This run uses the ASAP7 PDK with modified .lib files. The gates' delay, capacitance and power values were changed, so the results differ from those of the original ASAP7. The other PDK files (.lef, .gds, wire RC) are unchanged.

**config.mk**
```make
export PLATFORM = asap7
export DESIGN_NAME = sipo_deser
export DESIGN_NICKNAME = d
export VERILOG_FILES = /design/src/rtl/sipo_pkg.sv /design/src/rtl/sipo_out_slot.sv /design/src/rtl/sipo_deser.sv
export SDC_FILE = /design/constraint.sdc
export NUM_CORES = 1
export LEC_CHECK = 0
export BC_NLDM_LIB_FILES = /design/modified/asap7sc7p5t_AO_RVT_FF_nldm_211120.lib /design/modified/asap7sc7p5t_INVBUF_RVT_FF_nldm_220122.lib /design/modified/asap7sc7p5t_OA_RVT_FF_nldm_211120.lib /design/modified/asap7sc7p5t_SIMPLE_RVT_FF_nldm_211120.lib /design/modified/asap7sc7p5t_SEQ_RVT_FF_nldm_220123.lib
export BUFFER_PORTS_ARGS = -buffer_cell BUFx2_ASAP7_75t_R
export CELL_PAD_IN_SITES_DETAIL_PLACEMENT = 1
export CELL_PAD_IN_SITES_GLOBAL_PLACEMENT = 1
export CORE_MARGIN = 1
export CORE_UTILIZATION = 49
export CORNER = BC
export DETAILED_ROUTE_END_ITERATION = 6
export PLACE_DENSITY_LB_ADDON = 0.15
export SETUP_SLACK_MARGIN = 5.0
export SYNTH_ARGS = -nofsm -noshare
export SYNTH_HDL_FRONTEND = slang
export SYNTH_SLANG_ARGS = --single-unit
```
**constraint.sdc**
```tcl
# times in ps, capacitances in fF
create_clock -name clk -period 470 [get_ports clk]
set_input_delay 47 -clock clk [delete_from_list [all_inputs] [get_ports clk]]
set_output_delay 47 -clock clk [all_outputs]
set_load 2 [all_outputs]
```
**src/rtl/sipo_pkg.sv**
```systemverilog
`default_nettype none
// ============================================================================
// Module      : sipo_pkg
// Description : Shared types and helpers for the sipo_deser deserialiser.
// Revision    : 1.0 - initial release
// ============================================================================
package sipo_pkg;

    typedef enum logic [1:0] {
        IDLE   = 2'd0,
        SHIFT  = 2'd1,
        PARITY = 2'd2
    } sipo_state_e;

    // Widest word bit_reverse can handle; callers pass their real width.
    localparam int unsigned SIPO_MAX_W = 1024;

    function automatic int unsigned sipo_beats(input int unsigned dw, input int unsigned lanes);
        return dw / lanes;
    endfunction

    // Reverses the low w bits of v; bits above w come back as zero.
    function automatic logic [SIPO_MAX_W-1:0] bit_reverse(input logic [SIPO_MAX_W-1:0] v,
                                                          input int unsigned w);
        logic [SIPO_MAX_W-1:0] r;
        for (int i = 0; i < SIPO_MAX_W; i++) begin
            r[i] = v[SIPO_MAX_W-1-i];
        end
        return r >> (SIPO_MAX_W - w);
    endfunction

endpackage
`default_nettype wire

```
**src/rtl/sipo_out_slot.sv**
```systemverilog
`default_nettype none
// ============================================================================
// Module      : sipo_out_slot
// Description : One-entry valid/ready output register with sticky overflow.
// Revision    : 1.0 - initial release
// ============================================================================
module sipo_out_slot #(
    parameter int unsigned DATA_WIDTH = 32
) (
    input  logic                  clk,
    input  logic                  arst_n,
    input  logic                  load_i,
    input  logic [DATA_WIDTH-1:0] data_i,
    input  logic                  perr_i,
    input  logic                  ready_i,
    input  logic                  ovf_clr_i,
    output logic [DATA_WIDTH-1:0] data_o,
    output logic                  valid_o,
    output logic                  perr_o,
    output logic                  overflow_o
);

    logic [DATA_WIDTH-1:0] data_q, data_d;
    logic                  valid_q, valid_d;
    logic                  perr_q, perr_d;
    logic                  ovf_q, ovf_d;
    logic                  w_hs;
    logic                  w_drop;

    assign w_hs = valid_q & ready_i;

    always_comb begin
        data_d  = data_q;
        valid_d = valid_q;
        perr_d  = perr_q;
        w_drop  = 1'b0;
        if (load_i) begin
            if (!valid_q || w_hs) begin
                data_d  = data_i;
                perr_d  = perr_i;
                valid_d = 1'b1;
            end else begin
                w_drop = 1'b1;
            end
        end else if (w_hs) begin
            valid_d = 1'b0;
        end
        // A drop in the same cycle as a clear keeps the flag set.
        ovf_d = w_drop ? 1'b1 : (ovf_clr_i ? 1'b0 : ovf_q);
    end

    always_ff @(posedge clk or negedge arst_n) begin
        if (!arst_n) begin
            data_q  <= '0;
            valid_q <= 1'b0;
            perr_q  <= 1'b0;
            ovf_q   <= 1'b0;
        end else begin
            data_q  <= data_d;
            valid_q <= valid_d;
            perr_q  <= perr_d;
            ovf_q   <= ovf_d;
        end
    end

    assign data_o     = data_q;
    assign valid_o    = valid_q;
    assign perr_o     = perr_q;
    assign overflow_o = ovf_q;

endmodule
`default_nettype wire

```
**src/rtl/sipo_deser.sv**
```systemverilog
`default_nettype none
// ============================================================================
// Module      : sipo_deser
// Description : Multi-lane serial-to-parallel deserialiser with valid/ready
//               output slot. Define SIPO_DESER_PARITY_EN for a parity beat.
// Revision    : 1.0 - initial release
// ============================================================================
module sipo_deser
    import sipo_pkg::*;
#(
    parameter int unsigned DATA_WIDTH = 32,
    parameter int unsigned LANES      = 1
) (
    input  logic                  clk,
    input  logic                  arst_n,
    input  logic [LANES-1:0]      serial_in,
    input  logic                  in_valid,
    input  logic                  shift_dir,
    input  logic                  out_dir,
    input  logic                  flush,
    output logic [DATA_WIDTH-1:0] out_data,
    output logic                  out_valid,
    input  logic                  out_ready,
    output logic                  out_perr,
    output logic                  overflow,
    input  logic                  ovf_clr,
    output logic                  busy
);

    localparam int unsigned   BEATS    = sipo_beats(DATA_WIDTH, LANES);
    localparam int unsigned   CW       = $clog2(BEATS + 1);
    localparam logic [CW-1:0] LAST_CNT = CW'(BEATS - 1);
    localparam logic [1:0]    ST_IDLE  = IDLE;
    localparam logic [1:0]    ST_SHIFT = SHIFT;
`ifdef SIPO_DESER_PARITY_EN
    localparam logic [1:0]    ST_PARITY = PARITY;
    localparam logic [CW-1:0] FULL_CNT  = CW'(BEATS);
`endif

    generate
        if ((LANES < 1) || (LANES > DATA_WIDTH) || ((DATA_WIDTH % LANES) != 0)
            || (DATA_WIDTH > SIPO_MAX_W)) begin : g_bad_cfg
            $error("sipo_deser: DATA_WIDTH must be a multiple of LANES (1..DATA_WIDTH)");
        end
    endgenerate

    logic [1:0]            state_q, state_d;
    logic [CW-1:0]         cnt_q, cnt_d;
    logic [DATA_WIDTH-1:0] acc_q, acc_d;
    logic                  sdir_q, sdir_d;
    logic                  odir_q, odir_d;

    logic [DATA_WIDTH-1:0] w_shl, w_shr, w_shifted, w_src, w_word;
    logic                  w_first, w_sdir, w_odir, w_load, w_perr;

    generate
        if (LANES == DATA_WIDTH) begin : g_full
            assign w_shl = serial_in;
            assign w_shr = serial_in;
        end else begin : g_part
            assign w_shl = {acc_q[DATA_WIDTH-LANES-1:0], serial_in};
            assign w_shr = {serial_in, acc_q[DATA_WIDTH-1:LANES]};
        end
    endgenerate

    // Direction controls are live only on the first beat of a word.
    assign w_first   = (state_q == ST_IDLE);
    assign w_sdir    = w_first ? shift_dir : sdir_q;
    assign w_odir    = w_first ? out_dir : odir_q;
    assign w_shifted = w_sdir ? w_shl : w_shr;

`ifdef SIPO_DESER_PARITY_EN
    assign w_src  = (state_q == ST_PARITY) ? acc_q : w_shifted;
    assign w_perr = (^acc_q) ^ serial_in[0];
`else
    assign w_src  = w_shifted;
    assign w_perr = 1'b0;
`endif
    assign w_word = w_odir ? DATA_WIDTH'(bit_reverse(SIPO_MAX_W'(w_src), DATA_WIDTH)) : w_src;

    always_comb begin
        state_d = state_q;
        cnt_d   = cnt_q;
        acc_d   = acc_q;
        sdir_d  = sdir_q;
        odir_d  = odir_q;
        w_load  = 1'b0;
        if (flush) begin
            state_d = ST_IDLE;
            cnt_d   = '0;
            acc_d   = '0;
        end else if (in_valid) begin
            case (state_q)
                ST_IDLE, ST_SHIFT: begin
                    acc_d  = w_shifted;
                    sdir_d = w_sdir;
                    odir_d = w_odir;
                    if (cnt_q == LAST_CNT) begin
`ifdef SIPO_DESER_PARITY_EN
                        state_d = ST_PARITY;
                        cnt_d   = FULL_CNT;
`else
                        w_load  = 1'b1;
                        state_d = ST_IDLE;
                        cnt_d   = '0;
`endif
                    end else begin
                        state_d = ST_SHIFT;
                        cnt_d   = cnt_q + 1'b1;
                    end
                end
`ifdef SIPO_DESER_PARITY_EN
                ST_PARITY: begin
                    w_load  = 1'b1;
                    state_d = ST_IDLE;
                    cnt_d   = '0;
                end
`endif
                default: begin
                    state_d = ST_IDLE;
                    cnt_d   = '0;
                end
            endcase
        end
    end

    always_ff @(posedge clk or negedge arst_n) begin
        if (!arst_n) begin
            state_q <= ST_IDLE;
            cnt_q   <= '0;
            acc_q   <= '0;
            sdir_q  <= 1'b0;
            odir_q  <= 1'b0;
        end else begin
            state_q <= state_d;
            cnt_q   <= cnt_d;
            acc_q   <= acc_d;
            sdir_q  <= sdir_d;
            odir_q  <= odir_d;
        end
    end

    assign busy = (cnt_q != '0);

    sipo_out_slot #(
        .DATA_WIDTH (DATA_WIDTH)
    ) u_slot (
        .clk        (clk),
        .arst_n     (arst_n),
        .load_i     (w_load),
        .data_i     (w_word),
        .perr_i     (w_perr),
        .ready_i    (out_ready),
        .ovf_clr_i  (ovf_clr),
        .data_o     (out_data),
        .valid_o    (out_valid),
        .perr_o     (out_perr),
        .overflow_o (overflow)
    );

endmodule
`default_nettype wire

```
**asap7_excerpts/config.mk**
```make
# Excerpt of asap7/config.mk
# The design's config.mk overrides what is set with ?=.
export DONT_USE_CELLS          = *x1p*_ASAP7* *xp*_ASAP7*
export DONT_USE_CELLS          += SDF* ICG*
export PLACE_DENSITY ?= 0.60
export MIN_ROUTING_LAYER       ?= M2
export MIN_CLK_ROUTING_LAYER   ?= M4
export MAX_ROUTING_LAYER       ?= M7
```
**asap7_excerpts/tech.lef**
```lef
# Excerpt of asap7/lef/asap7_tech_1x_201209.lef
LAYER M2
  TYPE ROUTING ;
  DIRECTION HORIZONTAL ;
  WIDTH 0.018 ;
  PITCH 0.045 0.036 ;
END M2
LAYER M3
  TYPE ROUTING ;
  DIRECTION VERTICAL ;
  PITCH 0.036 ;
  WIDTH 0.018 ;
END M3
LAYER M4
  TYPE ROUTING ;
  DIRECTION HORIZONTAL ;
  PITCH 0.048 ;
  WIDTH 0.024 ;
END M4
LAYER M5
  TYPE ROUTING ;
  DIRECTION VERTICAL ;
  PITCH 0.048 ;
  WIDTH 0.024 ;
END M5
LAYER M6
  TYPE ROUTING ;
  DIRECTION HORIZONTAL ;
  PITCH 0.064 ;
  WIDTH 0.032 ;
END M6
LAYER M7
  TYPE ROUTING ;
  DIRECTION VERTICAL ;
  PITCH 0.064 ;
  WIDTH 0.032 ;
  TYPE ROUTING ;
  DIRECTION VERTICAL ;
END M7
# Excerpt of asap7/lef/asap7sc7p5t_28_R_1x_220121a.lef
SITE asap7sc7p5t
  CLASS CORE ;
  SIZE 0.054 BY 0.270 ;
END asap7sc7p5t
```
**asap7_excerpts/setRC.tcl**
```tcl
# Excerpt of asap7/setRC.tcl
# Resistance in kohm and capacitance in fF, per um of wire. Final timing uses extracted values instead.
set_layer_rc -layer M2 -resistance 4.62311E-02 -capacitance 1.84542E-01
set_layer_rc -layer M3 -resistance 3.63251E-02 -capacitance 1.53955E-01
set_layer_rc -layer M4 -resistance 2.03083E-02 -capacitance 1.89434E-01
set_layer_rc -layer M5 -resistance 1.93005E-02 -capacitance 1.71593E-01
set_layer_rc -layer M6 -resistance 1.18619E-02 -capacitance 1.76146E-01
set_layer_rc -layer M7 -resistance 1.25311E-02 -capacitance 1.47030E-01
set_wire_rc -signal -resistance 3.23151E-02 -capacitance 1.73323E-01
set_wire_rc -clock -resistance 5.13971E-02 -capacitance 1.44549E-01
```
**asap7_excerpts/modified/cells.lib**
```liberty
/* Modified .lib (not the original ASAP7 values) */
/* Excerpt of the modified library that the flow read. It holds, for a selection of cell families,
   the type with the most total area after synthesis of run 1. Some cells of the worst setup path
   after layout of run 1 are included. Some of that path's arcs have their delay table, with only
   the index points near the path's slews and loads. The other tables are samples, cut to their
   first index points. Units and nominal conditions, the same in each file, are given once. Other
   cells, attributes and tables are omitted. */
/* /design/modified/asap7sc7p5t_AO_RVT_FF_nldm_211120.lib (modified) */
library (asap7sc7p5t_AO_RVT_FF_nldm_211120) {
  delay_model : table_lookup;
  capacitive_load_unit (1,ff);
  leakage_power_unit : "1pW";
  time_unit : "1ps";
  voltage_unit : "1V";
  nom_voltage : 0.77;
  lu_table_template (delay_template_7x7_x1) {
    variable_1 : input_net_transition;
    variable_2 : total_output_net_capacitance;
  }
  power_lut_template (power_template_7x7_x1) {
    variable_1 : input_transition_time;
    variable_2 : total_output_net_capacitance;
  }
  cell (AO21x1_ASAP7_75t_R) {
    area : 0.08748;
    pin (Y) {
      direction : output;
      function : "(A1 * A2) + (B)";
      timing () {
        related_pin : "A2";
        timing_sense : positive_unate;
        timing_type : combinational;
        cell_rise (delay_template_7x7_x1) {
          index_1 ("160, 320");
          index_2 ("1.44, 2.88, 5.76, 11.52");
          values ( \
            "32.5554, 37.2692, 45.9026, 62.7109", \
            "38.471, 43.5136, 52.2819, 69.2325" \
          );
        }
      }
    }
    pin (A1) {
      direction : input;
      capacitance : 0.719209;
      rise_capacitance : 0.719209;
      fall_capacitance : 0.709453;
    }
    pin (A2) {
      direction : input;
      capacitance : 0.735641;
      rise_capacitance : 0.735641;
      fall_capacitance : 0.735441;
    }
    pin (B) {
      direction : input;
      capacitance : 0.735977;
      rise_capacitance : 0.727109;
      fall_capacitance : 0.735977;
    }
  }
  cell (AOI211x1_ASAP7_75t_R) {
    area : 0.17496;
    pin (Y) {
      direction : output;
      function : "(!A1 * !B * !C) + (!A2 * !B * !C)";
      timing () {
        related_pin : "A2";
        timing_sense : negative_unate;
        timing_type : combinational;
        cell_fall (delay_template_7x7_x1) {
          index_1 ("20, 40, 80");
          index_2 ("0.72, 1.44");
          values ( \
            "17.7031, 21.0778", \
            "22.6341, 26.9712", \
            "29.279, 34.8195" \
          );
        }
      }
    }
    pin (A1) {
      direction : input;
      capacitance : 1.06229;
      rise_capacitance : 1.05224;
      fall_capacitance : 1.06229;
    }
    pin (A2) {
      direction : input;
      capacitance : 1.15652;
      rise_capacitance : 1.13818;
      fall_capacitance : 1.15652;
    }
    pin (B) {
      direction : input;
      capacitance : 1.13108;
      rise_capacitance : 1.11216;
      fall_capacitance : 1.13108;
    }
    pin (C) {
      direction : input;
      capacitance : 1.22923;
      rise_capacitance : 1.22923;
      fall_capacitance : 1.22731;
    }
  }
  cell (AOI221x1_ASAP7_75t_R) {
    area : 0.20412;
    leakage_power () {
      value : 29.3769;
    }
    pin (Y) {
      direction : output;
      function : "(!A1 * !B1 * !C) + (!A1 * !B2 * !C) + (!A2 * !B1 * !C) + (!A2 * !B2 * !C)";
      internal_power () {
        related_pin : "C";
        when : "(!A1 * !A2 * !B1 * !B2)";
        rise_power (power_template_7x7_x1) {
          index_1 ("5, 10");
          index_2 ("0.72, 1.44, 2.88");
          values ( \
            "0.345393, 0.349602, 0.353243", \
            "0.336954, 0.341306, 0.343338" \
          );
        }
      }
    }
    pin (A1) {
      direction : input;
      capacitance : 1.13177;
      rise_capacitance : 1.11198;
      fall_capacitance : 1.13177;
    }
    pin (A2) {
      direction : input;
      capacitance : 1.07846;
      rise_capacitance : 1.06689;
      fall_capacitance : 1.07846;
    }
    pin (B1) {
      direction : input;
      capacitance : 1.13455;
      rise_capacitance : 1.11646;
      fall_capacitance : 1.13455;
    }
    pin (B2) {
      direction : input;
      capacitance : 1.08715;
      rise_capacitance : 1.07642;
      fall_capacitance : 1.08715;
    }
    pin (C) {
      direction : input;
      capacitance : 1.10588;
      rise_capacitance : 1.10588;
      fall_capacitance : 1.10451;
    }
  }
}
/* /design/modified/asap7sc7p5t_INVBUF_RVT_FF_nldm_220122.lib (modified) */
library (asap7sc7p5t_INVBUF_RVT_FF_nldm_211120) {
  lu_table_template (delay_template_7x7_x1) {
    variable_1 : input_net_transition;
    variable_2 : total_output_net_capacitance;
  }
  cell (BUFx2_ASAP7_75t_R) {
    area : 0.0729;
    leakage_power () {
      value : 60.885;
    }
    pin (Y) {
      direction : output;
      function : "A";
      timing () {
        related_pin : "A";
        timing_sense : positive_unate;
        timing_type : combinational;
        cell_rise (delay_template_7x7_x1) {
          index_1 ("5, 10");
          index_2 ("1.44, 2.88, 5.76");
          values ( \
            "25.9227, 30.5945, 38.8787", \
            "29.0375, 33.6974, 41.9867" \
          );
        }
      }
    }
    pin (A) {
      direction : input;
      capacitance : 0.588583;
      rise_capacitance : 0.588583;
      fall_capacitance : 0.58824;
    }
  }
  cell (INVx1_ASAP7_75t_R) {
    area : 0.04374;
    leakage_power () {
      value : 24.7883;
    }
    pin (Y) {
      direction : output;
      function : "!A";
      timing () {
        related_pin : "A";
        timing_sense : negative_unate;
        timing_type : combinational;
        cell_rise (delay_template_7x7_x1) {
          index_1 ("5, 10");
          index_2 ("0.72, 1.44, 2.88");
          values ( \
            "5.45694, 7.53187, 11.5949", \
            "7.00985, 9.29875, 13.3435" \
          );
        }
      }
    }
    pin (A) {
      direction : input;
      capacitance : 0.861482;
      rise_capacitance : 0.861434;
      fall_capacitance : 0.861482;
    }
  }
}
/* /design/modified/asap7sc7p5t_OA_RVT_FF_nldm_211120.lib (modified) */
library (asap7sc7p5t_OA_RVT_FF_nldm_211120) {
  lu_table_template (delay_template_7x7_x1) {
    variable_1 : input_net_transition;
    variable_2 : total_output_net_capacitance;
  }
  power_lut_template (power_template_7x7_x1) {
    variable_1 : input_transition_time;
    variable_2 : total_output_net_capacitance;
  }
  cell (OA21x2_ASAP7_75t_R) {
    area : 0.10206;
    leakage_power () {
      value : 56.8286;
    }
    pin (Y) {
      direction : output;
      function : "(A1 * B) + (A2 * B)";
      timing () {
        related_pin : "A1";
        timing_sense : positive_unate;
        timing_type : combinational;
        cell_rise (delay_template_7x7_x1) {
          index_1 ("5, 10");
          index_2 ("1.44, 2.88");
          values ( \
            "17.3581, 20.1666", \
            "18.9801, 21.7892" \
          );
        }
      }
      internal_power () {
        related_pin : "B";
        when : "(!A1 * A2)";
        rise_power (power_template_7x7_x1) {
          index_1 ("5, 10");
          index_2 ("1.44, 2.88, 5.76");
          values ( \
            "0.201201, 0.210512, 0.220888", \
            "0.195734, 0.204427, 0.215354" \
          );
        }
      }
    }
    pin (A1) {
      direction : input;
      capacitance : 0.643091;
      rise_capacitance : 0.634525;
      fall_capacitance : 0.643091;
    }
    pin (A2) {
      direction : input;
      capacitance : 0.67443;
      rise_capacitance : 0.67443;
      fall_capacitance : 0.674358;
    }
    pin (B) {
      direction : input;
      capacitance : 0.661774;
      rise_capacitance : 0.661774;
      fall_capacitance : 0.654422;
    }
  }
}
/* /design/modified/asap7sc7p5t_SIMPLE_RVT_FF_nldm_211120.lib (modified) */
library (asap7sc7p5t_SIMPLE_RVT_FF_nldm_250407) {
  lu_table_template (delay_template_7x7) {
    variable_1 : input_net_transition;
    variable_2 : total_output_net_capacitance;
  }
  cell (AND3x1_ASAP7_75t_R) {
    area : 0.08748;
    cell_leakage_power : 27.0826;
    leakage_power () {
      value : 27.0826;
    }
    pin (Y) {
      direction : output;
      function : "(A * B * C)";
      timing () {
        related_pin : "A";
        timing_sense : positive_unate;
        timing_type : combinational;
        cell_rise (delay_template_7x7) {
          index_1 ("5, 10, 20");
          index_2 ("0.72, 1.44");
          values ( \
            "24.693, 28.7062", \
            "26.6616, 30.6525", \
            "30.5638, 34.5756" \
          );
        }
      }
    }
    pin (A) {
      direction : input;
      capacitance : 0.744787;
      rise_capacitance : 0.743761;
      fall_capacitance : 0.744787;
    }
    pin (B) {
      direction : input;
      capacitance : 0.69819;
      rise_capacitance : 0.69819;
      fall_capacitance : 0.685455;
    }
    pin (C) {
      direction : input;
      capacitance : 0.735775;
      rise_capacitance : 0.735775;
      fall_capacitance : 0.722165;
    }
  }
  cell (NAND2x1_ASAP7_75t_R) {
    area : 0.08748;
    cell_leakage_power : 26.2882;
    leakage_power () {
      value : 26.2882;
    }
    pin (Y) {
      direction : output;
      function : "(!A) + (!B)";
    }
    pin (A) {
      direction : input;
      capacitance : 1.0574;
      rise_capacitance : 1.0574;
      fall_capacitance : 1.0244;
    }
    pin (B) {
      direction : input;
      capacitance : 1.05894;
      rise_capacitance : 1.05736;
      fall_capacitance : 1.05894;
    }
  }
  cell (NAND2x2_ASAP7_75t_R) {
    area : 0.1458;
    pin (Y) {
      direction : output;
      function : "(!A) + (!B)";
      timing () {
        related_pin : "A";
        timing_sense : negative_unate;
        timing_type : combinational;
        cell_rise (delay_template_7x7) {
          index_1 ("80, 160");
          index_2 ("23.04, 46.08");
          values ( \
            "108.203, 160.907", \
            "146.18, 208.954" \
          );
        }
      }
    }
    pin (A) {
      direction : input;
      capacitance : 2.05711;
      rise_capacitance : 2.05711;
      fall_capacitance : 1.99547;
    }
    pin (B) {
      direction : input;
      capacitance : 2.17732;
      rise_capacitance : 2.17359;
      fall_capacitance : 2.17732;
    }
  }
  cell (NOR2x1_ASAP7_75t_R) {
    area : 0.08748;
    cell_leakage_power : 28.4412;
    leakage_power () {
      value : 28.4412;
    }
    pin (Y) {
      direction : output;
      function : "(!A * !B)";
      timing () {
        related_pin : "A";
        timing_sense : negative_unate;
        timing_type : combinational;
        cell_rise (delay_template_7x7) {
          index_1 ("5, 10");
          index_2 ("0.72, 1.44");
          values ( \
            "8.64918, 11.0573", \
            "10.2028, 12.6877" \
          );
        }
      }
    }
    pin (A) {
      direction : input;
      capacitance : 1.3618;
      rise_capacitance : 1.31594;
      fall_capacitance : 1.3618;
    }
    pin (B) {
      direction : input;
      capacitance : 1.38024;
      rise_capacitance : 1.38024;
      fall_capacitance : 1.37779;
    }
  }
  cell (OR2x2_ASAP7_75t_R) {
    area : 0.08748;
    cell_leakage_power : 57.6715;
    leakage_power () {
      value : 57.6715;
    }
    pin (Y) {
      direction : output;
      function : "(A) + (B)";
      timing () {
        related_pin : "A";
        timing_sense : positive_unate;
        timing_type : combinational;
        cell_fall (delay_template_7x7) {
          index_1 ("20, 40, 80, 160");
          index_2 ("11.52, 23.04, 46.08");
          values ( \
            "63.5976, 89.2291, 139.703", \
            "70.5744, 96.2725, 146.721", \
            "80.6977, 106.535, 157.061", \
            "95.2701, 121.321, 171.996" \
          );
        }
      }
    }
    pin (A) {
      direction : input;
      capacitance : 0.574119;
      rise_capacitance : 0.561511;
      fall_capacitance : 0.574119;
    }
    pin (B) {
      direction : input;
      capacitance : 0.572042;
      rise_capacitance : 0.572042;
      fall_capacitance : 0.571471;
    }
  }
  cell (TIEHIx1_ASAP7_75t_R) {
    area : 0.04374;
    cell_leakage_power : 0.345938;
    leakage_power () {
      value : 0.345938;
    }
    pin (H) {
      direction : output;
      function : "1";
    }
  }
  cell (XNOR2x2_ASAP7_75t_R) {
    area : 0.16038;
    cell_leakage_power : 103.425;
    leakage_power () {
      value : 103.425;
    }
    pin (Y) {
      direction : output;
      function : "(A * B) + (!A * !B)";
      timing () {
        related_pin : "A";
        timing_sense : non_unate;
        timing_type : combinational;
        cell_rise (delay_template_7x7) {
          index_1 ("5, 10, 20");
          index_2 ("1.44, 2.88");
          values ( \
            "29.8588, 33.1239", \
            "31.5226, 34.7954", \
            "34.4346, 37.7032" \
          );
        }
      }
    }
    pin (A) {
      direction : input;
      capacitance : 1.21211;
      rise_capacitance : 1.20493;
      fall_capacitance : 1.21211;
    }
    pin (B) {
      direction : input;
      capacitance : 1.13606;
      rise_capacitance : 1.13606;
      fall_capacitance : 1.0284;
    }
  }
}
/* /design/modified/asap7sc7p5t_SEQ_RVT_FF_nldm_220123.lib (modified) */
library (asap7sc7p5t_SEQ_RVT_FF_nldm_220123) {
  lu_table_template (delay_template_7x7) {
    variable_1 : input_net_transition;
    variable_2 : total_output_net_capacitance;
  }
  power_lut_template (passive_power_template_7x1) {
    variable_1 : input_transition_time;
  }
  cell (DFFASRHQNx1_ASAP7_75t_R) {
    area : 0.37908;
    leakage_power () {
      value : 66.7348;
    }
    pin (QN) {
      direction : output;
      function : "IQN";
      timing () {
        related_pin : "CLK";
        timing_sense : non_unate;
        timing_type : rising_edge;
        cell_fall (delay_template_7x7) {
          index_1 ("10, 20, 40, 80");
          index_2 ("2.88, 5.76");
          values ( \
            "53.124, 63.7174", \
            "56.209, 66.803", \
            "60.7604, 71.3629", \
            "66.8234, 77.4211" \
          );
        }
      }
    }
    pin (CLK) {
      direction : input;
      capacitance : 0.472963;
      rise_capacitance : 0.472963;
      fall_capacitance : 0.472781;
      internal_power () {
        when : "(!D * !RESETN * !SETN * !QN)";
        rise_power (passive_power_template_7x1) {
          index_1 ("5, 10, 20");
          values ( \
            "0.4683, 0.461524, 0.454961" \
          );
        }
      }
    }
    pin (D) {
      direction : input;
      capacitance : 0.586023;
      rise_capacitance : 0.586023;
      fall_capacitance : 0.58328;
    }
    pin (RESETN) {
      direction : input;
      capacitance : 0.754734;
      rise_capacitance : 0.754734;
      fall_capacitance : 0.752285;
    }
    pin (SETN) {
      direction : input;
      capacitance : 1.09459;
      rise_capacitance : 1.09238;
      fall_capacitance : 1.09459;
    }
    ff (IQN,IQNN) {
      clear : "!SETN";
      clocked_on : "CLK";
      next_state : "!D";
      preset : "!RESETN";
    }
  }
}
```
Results with the modified .lib:
; ---- The excerpt's cells in the synthesized netlist of run 1
[synth_cell_usage]
columns = cell, n, area_um2
row1 = DFFASRHQNx1, 75, 28.431
row2 = AOI221x1, 30, 6.124
row3 = AOI211x1, 30, 5.249
row4 = OA21x2, 35, 3.572
row5 = AND3x1, 37, 3.237
row6 = AO21x1, 33, 2.887
row7 = INVx1, 42, 1.837
row8 = BUFx2, 24, 1.750
row9 = NAND2x1, 10, 0.875
row10 = OR2x2, 4, 0.350
row11 = XNOR2x2, 2, 0.321
row12 = NOR2x1, 3, 0.262
row13 = NAND2x2, 1, 0.146
row14 = TIEHIx1, 1, 0.044
row15 = other types (17), 65, 6.736
row16 = all cells, 392, 61.819

; ---- Cell delays on the worst setup path of the routed design of run 1
; Extracted parasitics: loads include the wires, and delays are computed at the effective capacitance, not at the whole load.
[layout_path_start]
path_type = reg2reg
launch_clock_arrival_ps = 100.8
[layout_arcs]
columns = cell, arc, edges, wire_delay_in_ps, input_slew_ps, output_load_fF, cell_delay_ps, out_arrival_ps
row1 = DFFASRHQNx1, CLK to QN, rise to fall, 0.0, 34.4, 5.74, 69.7, 170.5
row2 = OR2x2, A to Y, fall to fall, 0.2, 45.6, 15.79, 80.5, 251.3
row3 = NAND2x2, A to Y, fall to rise, 0.4, 86.3, 29.23, 122.5, 374.2
row4 = AO21x1, A2 to Y, rise to rise, 8.9, 187.4, 4.87, 43.9, 427.0
row5 = AOI211x1, A2 to Y, rise to fall, 0.4, 38.2, 0.82, 22.8, 450.2
[layout_path_end]
t_arrival_ps = 450.3
required_time_ps = 564.6
path_slack_ps = 114.4

Results with the modified .lib:
==> run_results.csv, run 1 <==
group,metric,value,unit
outcome,status,"completed",
finish,nNetsFinal,507,
synthesis,yosysUniqueCellTypes,31,
synthesis,yosys-top-cells-area,"DFFASRHQNx1 46%, AOI221x1 9.9%, AOI211x1 8.5%",
synthesis,netlist.area_leader.share,0.4599,
synthesis,syn_area,61.82,um^2
synthesis,synth_cells,392,
cts,clkTransAtPathRegs,37,ps
worst_setup_path,crit_arrival,450,ps
timing,postLayoutSetupSlackWorst,114.4,ps
timing,setup-tns-final,0,ps
routing,drc,0,
timing,tightest_slew,229.3,ps
floorplanning,die_x,13.23,um
routing,ant_nets,0,
synthesis,yosys.area.top_type,"DFFASRHQNx1",
synthesis,yosysSeqAreaShare,0.4599,
power,power.density,8139,nW/um^2
worst_setup_path,endpoint_kind,"flip-flop",
global_routing,grt_overflow_total,0,
finish,final-instance-count-excl-fill,585,
synthesis,yosys_most_used_dff,"DFFASRHQNx1",
worst_setup_path,r2r-end,"acc_q[18]",
worst_setup_path,worstSetupPathType,"flip-flop to flip-flop",
timing,fin_crit_sh,0.7567,
floorplanning,start_util,0.4996,
synthesis,synthArstFlopShare,1.000,
global_routing,grt_max_degree,49,
cts,postCtsSetupRepairBufs,0,
worst_setup_path,crit_fanout,33,
floorplanning,coreArea,123.7,um^2
finish,fin_util,0.5693,
floorplanning,pin_count,45,
routing,dr.pass1.iters,3,
placed_design,dp_cells,561,
routing,drt-m2-wl,503,um
cts,htree_levels,3,
worst_setup_path,worst_path_max_delay_cell,"NAND2x2",
cts,cts_buffer_depth,2,
floorplanning,row_count,41,
synthesis,synth_warnings,1,
worst_setup_path,start_kind,"flip-flop",
synthesis,synth.most_common_cell,"DFFASRHQNx1",
finish,area_delta_synth_final,13.96,%
worst_setup_path,critPathRequiredTime,565,ps
routing,top_layer_used,"M5",
routing,postRouteWirelength,1214,um
global_routing,grt_pass1_vias,3832,
synthesis,ys_ff_latch,75,
routing,vias_per_cell,7.010,
placed_design,place_hpwl,816.5,um
power,vdd_ir_drop_max,4539,uV
finish,drive_gt1_frac,0.3121,
routing,vias,4101,
synthesis,syn_area_per_cell,0.1577,um^2
routing,m4_wirelength,99,um
worst_setup_path,worstReg2RegStart,"state_q[0]",
routing,dr_wl_m3,583,um
placed_design,port_buffers,43,
timing,rsz0062_at_grt,"no",
worst_setup_path,rr_worst_depth,4,
timing,final_hold_viol_count,0,
worst_setup_path,reg2reg_slack,114,ps
floorplanning,die_h,13.23,um
cts,insertion_delay,103,ps
global_routing,globalRouteTotalUtil,0.08663,
timing,worst_clock_skew,6.372,ps
worst_setup_path,cp_slowest_stage_delay,123,ps
power,p_leak,17.39,nW
placed_design,gp_congestion,0.5268,
synthesis,synth_common_cells,"75 x DFFASRHQNx1, 42 x INVx1, 37 x AND3x1, 35 x OA21x2, 34 x AND2x2",
finish,n_antenna_cell,0,
timing,drv_slew,0,
routing,wl_per_cell,2.075,um
global_routing,grt_pass1_wl,1964,um
placed_design,dp_slack,124.1,ps
timing,clock.fmax,2812,MHz
job,maxCapViolations,0,
timing,relSlewSlack,0.2835,
timing,min_period,355.6,ps
routing,drt_iter0_markers,102,
timing,setup_viol,0,
floorplanning,die-area,175.1,um^2
cts,clkSinkCount,75,
cts,clock-root-buffer,"BUFx4",
min_path,hp-class,"input port to asynchronous set/reset pin",
worst_setup_path,path_cells,"OR2x2 -> NAND2x2 -> AO21x1 -> AOI211x1",
cts,cts-buffers-inserted,9,
cts,hold_buffers,8,
cts,cts_tree,"done",
cts,post_cts_resized,0,
==> where the power goes <==
part           internal [mW]  switching, mW  leakage (nW)
registers              0.268         0.0109          3.06
logic                 0.0562         0.0697          13.4
clock network         0.0828         0.0855         0.978
==> registers in the layout, summed over array words and instances (netlist names) <==
register / count
cnt_q: 6
odir_q: 1
u_slot.data_o: 32
sdir_q: 1
u_slot.overflow_o: 1
state_q: 1
acc_q: 32
u_slot.valid_o: 1
==> worst max path at each step <==
stage | slack [ps] | endpoint | from | cells past startpoint
floorplan | 160 | u_slot.data_o[23] | cnt_q[2] | 6
detailed placement | 124 | u_slot.data_o[0] | state_q[0] | 4
CTS | 115 | u_slot.data_o[0] | state_q[0] | 4
global route | 99 | u_slot.data_o[18] | state_q[0] | 4
global placement | 129 | u_slot.data_o[0] | state_q[0] | 4
finish | 114 | acc_q[18] | state_q[0] | 4
==> per-stage QoR <==
step	power [mW]	instance area, um^2	hold slack (ps)
2_1_floorplan	0.3928	65.06	28.41
3_3_place_gp	0.4095	68.12	43.52
3_5_place_dp	0.4107	68.12	44.10
4_1_cts	0.5754	70.45	14.66
5_1_grt	0.5894	70.45	11.48
6_report	0.5734	70.45	4.136
==> placed cells by master, fill, tap and decap left out, types with 7 or more instances in the layout <==
cell          n
BUFx2        51
AOI211x1     30
TIEHIx1      75
BUFx3         7
AOI221x1     30
DFFASRHQNx1  75
INVx1        42
NAND2x1      10
AND3x1       37
AND2x2       34
AO21x1       33
OA21x2       35
BUFx4         9
==> layout make-up <==
type / instances / area (um^2)
tie: 76 / 3.324
clock inverter: 5 / 0.3208
inverter: 43 / 1.895
tap: 82 / 2.391
multi-input combinational: 235 / 28.26
timing repair buffer: 58 / 4.403
sequential: 75 / 28.43
fill: 845 / 53.29
clock buffer: 11 / 1.429
==> kinds of logic (layout without fill, tap and decap cells) <==
logic type | Yosys count | after routing | share of synthesized area
and+or+nand+nor | 96 | 96 | 0.1387
other | 2 | 76 | 0.001415
xor gates and xnor gates | 3 | 3 | 0.007783
AOI/OAI and AO/OA | 136 | 136 | 0.3050
DFF | 75 | 75 | 0.4599
buffers and inverters | 80 | 117 | 0.08726
==> per-layer routing <==
| metal | track usage | vias up |
|---|---|---|
| M2 | 0.2195 | 2333 |
| M7 | 0 | - |
| M3 | 0.1660 | 216 |
| M4 | 0.01619 | 33 |
| M6 | 0 | 0 |
| M5 | 0.02564 | 0 |
| M1 | - | 1519 |
==> critical path, delay by kind of cell (launching register included) <==
family / cells / cell delay [ps]
AND/OR/NAND/NOR: 2 / 203
flip-flops: 1 / 70
AO/OA/AOI/OAI: 2 / 67
Power figures use the tool's default switching activity.
==> run 2, diff against run 1 <==
ABC_AREA = 1   (was default)
clock period = 355 ps   (was 470 ps; I/O delays follow)
Results with the modified .lib:
==> run_results.csv, run 2 <==
group,metric,value,unit
power,pwr-share-seq,0.495,
synthesis,synth.most_common_cell,"OAI21x1",
placed_design,dp_cells,711,
synthesis,synth_cells,523,
worst_setup_path,cp_slowest_stage_delay,75,ps
power,intPower,0.4601,mW
timing,setup_viol,0,
min_path,holdPathStages,5,
synthesis,synthArstFlopShare,1.000,
worst_setup_path,start_kind,"flip-flop",
routing,postRouteWirelength,1571,um
worst_setup_path,worstReg2RegStart,"cnt_q[0]",
cts,clock-root-buffer,"BUFx4",
floorplanning,start_util,0.4943,
synthesis,yosysUniqueCellTypes,27,
cts,cts-buffers-inserted,9,
timing,postLayoutSetupSlackWorst,28.95,ps
synthesis,syn_area_per_cell,0.1464,um^2
finish,fin_util,0.5568,
synthesis,yosys.area.top_type,"DFFASRHQNx1",
timing,final_hold_viol_count,0,
min_path,hp-class,"input port to flip-flop",
finish,nNetsFinal,654,
floorplanning,coreArea,154.9,um^2
floorplanning,row_count,46,
routing,vias,5199,
routing,drt_iter0_markers,156,
placed_design,gp_congestion,0.5554,
worst_setup_path,crit_arrival,426,ps
worst_setup_path,r2r-end,"u_slot.overflow_o",
finish,drive_gt1_frac,0.2157,
finish,final_cell_mix,"131 x OAI21x1, 75 x DFFASRHQNx1, 75 x TIEHIx1",
synthesis,synth_common_cells,"131 x OAI21x1, 75 x DFFASRHQNx1, 73 x INVx1, 66 x AOI21x1, 41 x NOR2x1",
finish,final_area,86.27,um^2
timing,clock.fmax,3067,MHz
finish,area_delta_synth_final,12.66,%
timing,fin_crit_sh,0.9185,
cts,clkTransAtPathRegs,33,ps
synthesis,yosys_most_used_dff,"DFFASRHQNx1",
outcome,status,"completed",
finish,final_common_cell,"OAI21x1",
floorplanning,die_h,14.50,um
global_routing,grt_pass1_wl,2580,um
placed_design,port_buffers,43,
cts,clkSinkCount,75,
routing,wl_per_cell,2.120,um
worst_setup_path,rr_worst_depth,6,
timing,tightest_slew,181.8,ps
worst_setup_path,crit_fanout,20,
power,p_leak,23.74,nW
min_path,hp-start,"flush",
worst_setup_path,reg2reg_slack,29,ps
cts,cts_tree,"done",
timing,relSlewSlack,0.4317,
worst_setup_path,critical_path.most_common_cell,"NOR2x2",
global_routing,globalRouteTotalUtil,0.09664,
cts,cts_buffer_depth,2,
routing,dr.pass1.iters,3,
synthesis,netlist.area_leader.share,0.3713,
power,clkPwrFrac,0.325,
floorplanning,pin_count,45,
global_routing,grt_overflow_total,0,
global_routing,grt_max_degree,33,
worst_setup_path,worst_path_max_delay_cell,"DFFASRHQNx1",
worst_setup_path,cp-startpoint,"cnt_q[0]",
synthesis,yosysSeqAreaShare,0.3713,
timing,setup-tns-final,0,ps
worst_setup_path,critPathRequiredTime,455,ps
synthesis,yosys-top-cells-area,"DFFASRHQNx1 37%, OAI21x1 20%, AOI21x1 10%",
routing,ant_nets,0,
synthesis,synth_warnings,1,
synthesis,ys_ff_latch,75,
power,power.switching,0.2048,mW
job,maxCapViolations,0,
synthesis,syn_area,76.57,um^2
timing,drv_slew,0,
timing,min_period,326.1,ps
power,power.density,7708,nW/um^2
routing,drc,0,
power,p_sw_frac,0.3080,
global_routing,grt_pass1_vias,4887,
worst_setup_path,worstSetupPathType,"flip-flop to flip-flop",
worst_setup_path,path_cells,"NOR2x2 -> NAND2x2 -> NOR2x2 -> BUFx6f -> AO32x1 -> BUFx2",
finish,n_antenna_cell,0,
min_path,min_to,"cnt_q[3]",
power,p_comb_frac,0.180,
worst_setup_path,endpoint_kind,"flip-flop",
timing,holdWs,6.130,ps
timing,worst_clock_skew,5.444,ps
finish,final-instance-count-excl-fill,741,
timing,rsz0062_at_grt,"no",
placed_design,dp_slack,51.17,ps
power,power,0.6649,mW
floorplanning,die-area,210.3,um^2
cts,htree_levels,3,
routing,vias_per_cell,7.016,
placed_design,dpl-instance-area,83.47,um^2
floorplanning,die_x,14.50,um
placed_design,place_hpwl,1154,um
cts,insertion_delay,103,ps
power,vdd_ir_drop_max,1940,uV
-- run 2: cell types whose count changed in the layout (fill, tap and decap cells not counted), moves of 8 or more --
cell / before / now
AOI221x1: 30 / 0
OAI21x1: 2 / 131
AND3x1: 37 / 2
AOI21x1: 0 / 66
NOR2x1: 3 / 40
BUFx6f: 1 / 11
AND2x2: 34 / 1
INVx1: 42 / 73
OA21x2: 35 / 2
AOI211x1: 30 / 1
AO31x2: 0 / 32
BUFx2: 51 / 59
-- run 2: repair_timing --
item	4_1_cts	5_1_grt
hold buffers	13	2
setup buffers	0	0
setup endpoints to repair	0	0
resized for setup	0	0
hold endpoints to repair	39	4
-- run 2: kinds of logic (layout without fill, tap and decap cells) --
family,after synthesis,in the layout,share of synthesized area
and+or+nand+nor,57,57,0.07216
buffers and inverters,118,170,0.1072
AOI/OAI and AO/OA,271,271,0.4482
other,2,76,0.001142
DFF,75,75,0.3713
-- run 2: layout make-up --
| class | instances | area, um^2 |
|---|---|---|
| fill | 1077 | 68.66 |
| multi-input combinational | 328 | 39.98 |
| sequential | 75 | 28.43 |
| timing repair buffer | 81 | 6.896 |
| tie | 76 | 3.324 |
| inverter | 74 | 3.251 |
| tap | 92 | 2.683 |
| clock buffer | 14 | 1.648 |
| clock inverter | 1 | 0.05832 |
-- run 2: power by group through the flow --
stage                     clock network (mW)  registers [mW]  logic, mW
final                                  0.216           0.329      0.120
after global routing                   0.230           0.330      0.125
after CTS                              0.220           0.329      0.119
after detailed placement                   0           0.339      0.117
after global placement                     0           0.338      0.116
after floorplan                            0           0.333      0.111
-- run 2: layer usage --
layer | wire length, um | GRT usage | up-vias
M1 | - | - | 1933
M2 | 691 | 0.2498 | 2993
M3 | 747 | 0.1788 | 241
M4 | 95 | 0.01754 | 32
M5 | 35 | 0.02773 | 0
M6 | 0 | 0 | 0
M7 | 0 | 0 | -
-- run 2: worst max-delay path, delay by kind of cell (launching register included) --
family	cells	cell delay [ps]
AO/OA/AOI/OAI	1	36
AND/OR/NAND/NOR	3	98
buffers and inverters	2	99
flip-flops	1	75
-- run 2: worst max path at each step --
stage,to,cells past startpoint
after floorplan,u_slot.data_o[10],8
after global placement,u_slot.data_o[12],6
after detailed placement,u_slot.data_o[13],6
after CTS,busy,3
after global routing,u_slot.overflow_o,6
final,u_slot.overflow_o,6
==> run 3, diff against run 2 <==
clock period = 391 ps   (was 355 ps; I/O delays follow)
Results with the modified .lib:
==> run_results.csv, run 3 (same netlist as run 2, synthesis figures left out) <==
group,metric,value,unit
cts,postCtsSetupRepairBufs,0,
routing,vias_per_cell,6.985,
worst_setup_path,endpoint_kind,"flip-flop",
global_routing,grt_pass1_vias,4905,
finish,nNetsFinal,641,
worst_setup_path,cp_slowest_stage_delay,74,ps
min_path,hp-class,"input port to asynchronous set/reset pin",
timing,setup-tns-final,0,ps
finish,multi_input_area,39.98,um^2
global_routing,grt_overflow_total,0,
cts,cts-buffers-inserted,9,
routing,ant_nets,0,
worst_setup_path,crit_buf_inv,2,
global_routing,grtUsagem4,0.01924,
timing,final_hold_viol_count,0,
timing,fin_crit_sh,0.8926,
finish,ff_latch_area,28.43,um^2
worst_setup_path,crit_fanout,34,
job,maxCapViolations,0,
timing,drv_slew,0,
placed_design,gp_congestion,0.5427,
cts,htree_levels,3,
power,vdd_ir_drop_max,2975,uV
timing,min_period,349.0,ps
floorplanning,pin_count,45,
cts,cts_tree,"done",
worst_setup_path,start_kind,"flip-flop",
worst_setup_path,cp-startpoint,"cnt_q[0]",
cts,cts_buffer_depth,2,
finish,n_antenna_cell,0,
routing,postRouteWirelength,1519,um
worst_setup_path,worstSetupPathType,"flip-flop to flip-flop",
cts,clock-root-buffer,"BUFx4",
outcome,status,"completed",
placed_design,port_buffers,43,
routing,drc,0,
cts,clkTransAtPathRegs,36,ps
worst_setup_path,crit_arrival,452,ps
worst_setup_path,path_cells,"NOR2x2 -> NAND2x2 -> NOR2x2 -> BUFx6f -> AO32x1 -> BUFx2",
timing,setup_viol,0,
timing,relSlewSlack,0.1616,
global_routing,use_m2,0.2295,
worst_setup_path,reg2reg_slack,42,ps
worst_setup_path,critPathRequiredTime,494,ps
global_routing,m3_usage,0.1778,
worst_setup_path,worst_path_max_delay_cell,"DFFASRHQNx1",
routing,wl_per_cell,2.084,um
placed_design,place_hpwl,1088,um
routing,dr.pass1.iters,4,
global_routing,grt_pass1_wl,2488,um
finish,drive_gt1_frac,0.2009,
floorplanning,start_util,0.4943,
finish,final_cell_mix,"131 x OAI21x1, 75 x DFFASRHQNx1, 75 x TIEHIx1",
global_routing,grt.busiest_layer,"M2",
floorplanning,die-area,210.3,um^2
power,p_leak,23.41,nW
global_routing,grt_max_degree,40,
cts,clkSinkCount,75,
cts,post_cts_resized,0,
worst_setup_path,cp_top_family,"buffers and inverters",
routing,vias,5092,
power,power.density,7872,nW/um^2
global_routing,globalRouteTotalUtil,0.09259,
power,power,0.6753,mW
cts,insertion_delay,105,ps
floorplanning,row_count,46,
floorplanning,die_x,14.50,um
routing,drt_iter0_markers,60,
floorplanning,coreArea,154.9,um^2
worst_setup_path,critical_path.most_common_cell,"NOR2x2",
timing,tightest_slew,268.3,ps
timing,clock.fmax,2865,MHz
timing,worst_clock_skew,6.127,ps
finish,final_common_cell,"OAI21x1",
floorplanning,die_h,14.50,um
timing,rsz0062_at_grt,"no",
worst_setup_path,worstReg2RegStart,"cnt_q[0]",
finish,area_delta_synth_final,12.03,%
finish,fill_cells,1076,
## run 3: cell types whose count changed in the layout (fill, tap and decap cells not counted), sizes merged
cell  change
INV       +1
BUF      -13
## run 3: area by class of cell
cell class	count	area share
Timing Repair Buffer	68	0.06475
Clock buffer	14	0.02838
Clock inverter	2	0.001530
Tap cell	92	0.03127
Inverter	74	0.03790
Multi-Input combinational cell	328	0.4660
Sequential cell	75	0.3314
Tie cell	76	0.03875
## run 3: timing repair
item	CTS	global route
setup endpoints to repair	0	0
hold buffers	12	1
hold endpoints to repair	27	1
## run 3: layer usage
metal | vias up | routed length (um)
M5 | 0 | 36
M2 | 2921 | 647
M1 | 1908 | -
M4 | 30 | 105
M7 | - | 0
M3 | 233 | 730
M6 | 0 | 0
## run 3: tightest hold or removal path: stages
cell and delay [ps]:
BUFx2 21, BUFx3 31, BUFx6f 51
## run 3: path summary, 6_finish.rpt
| check | to | cells after the start |
|---|---|---|
| max | u_slot.overflow_o | 6 |
| min | u_slot.data_o[19] | 3 |
| max reg2reg | u_slot.overflow_o | 6 |
| min reg2reg | acc_q[9] | 1 |
| max in group asynchronous | acc_q[19] | 3 |
| min in group clk | acc_q[0] | 5 |
## run 3: where the power goes
group	internal, mW	total, mW	switching, mW
Sequential	0.289	0.298	0.00965
Combinational	0.0235	0.103	0.0794
Clock	0.170	0.274	0.104
## run 3: metrics by stage
stage | hold WS, ps | setup slack (ps) | std cells | util | cell area [um^2]
6_report | 2.792 | 42.00 | 729 | 0.5537 | 85.79
5_1_grt | 0.5440 | 32.53 | 729 | 0.5537 | 85.79
4_1_cts | 1.072 | 57.02 | 728 | 0.5533 | 85.72
3_5_place_dp | 42.95 | 62.77 | 700 | 0.5311 | 82.27
3_3_place_gp | 42.49 | 66.68 | 700 | 0.5311 | 82.27
2_1_floorplan | 20.51 | 111.3 | 597 | - | 79.81
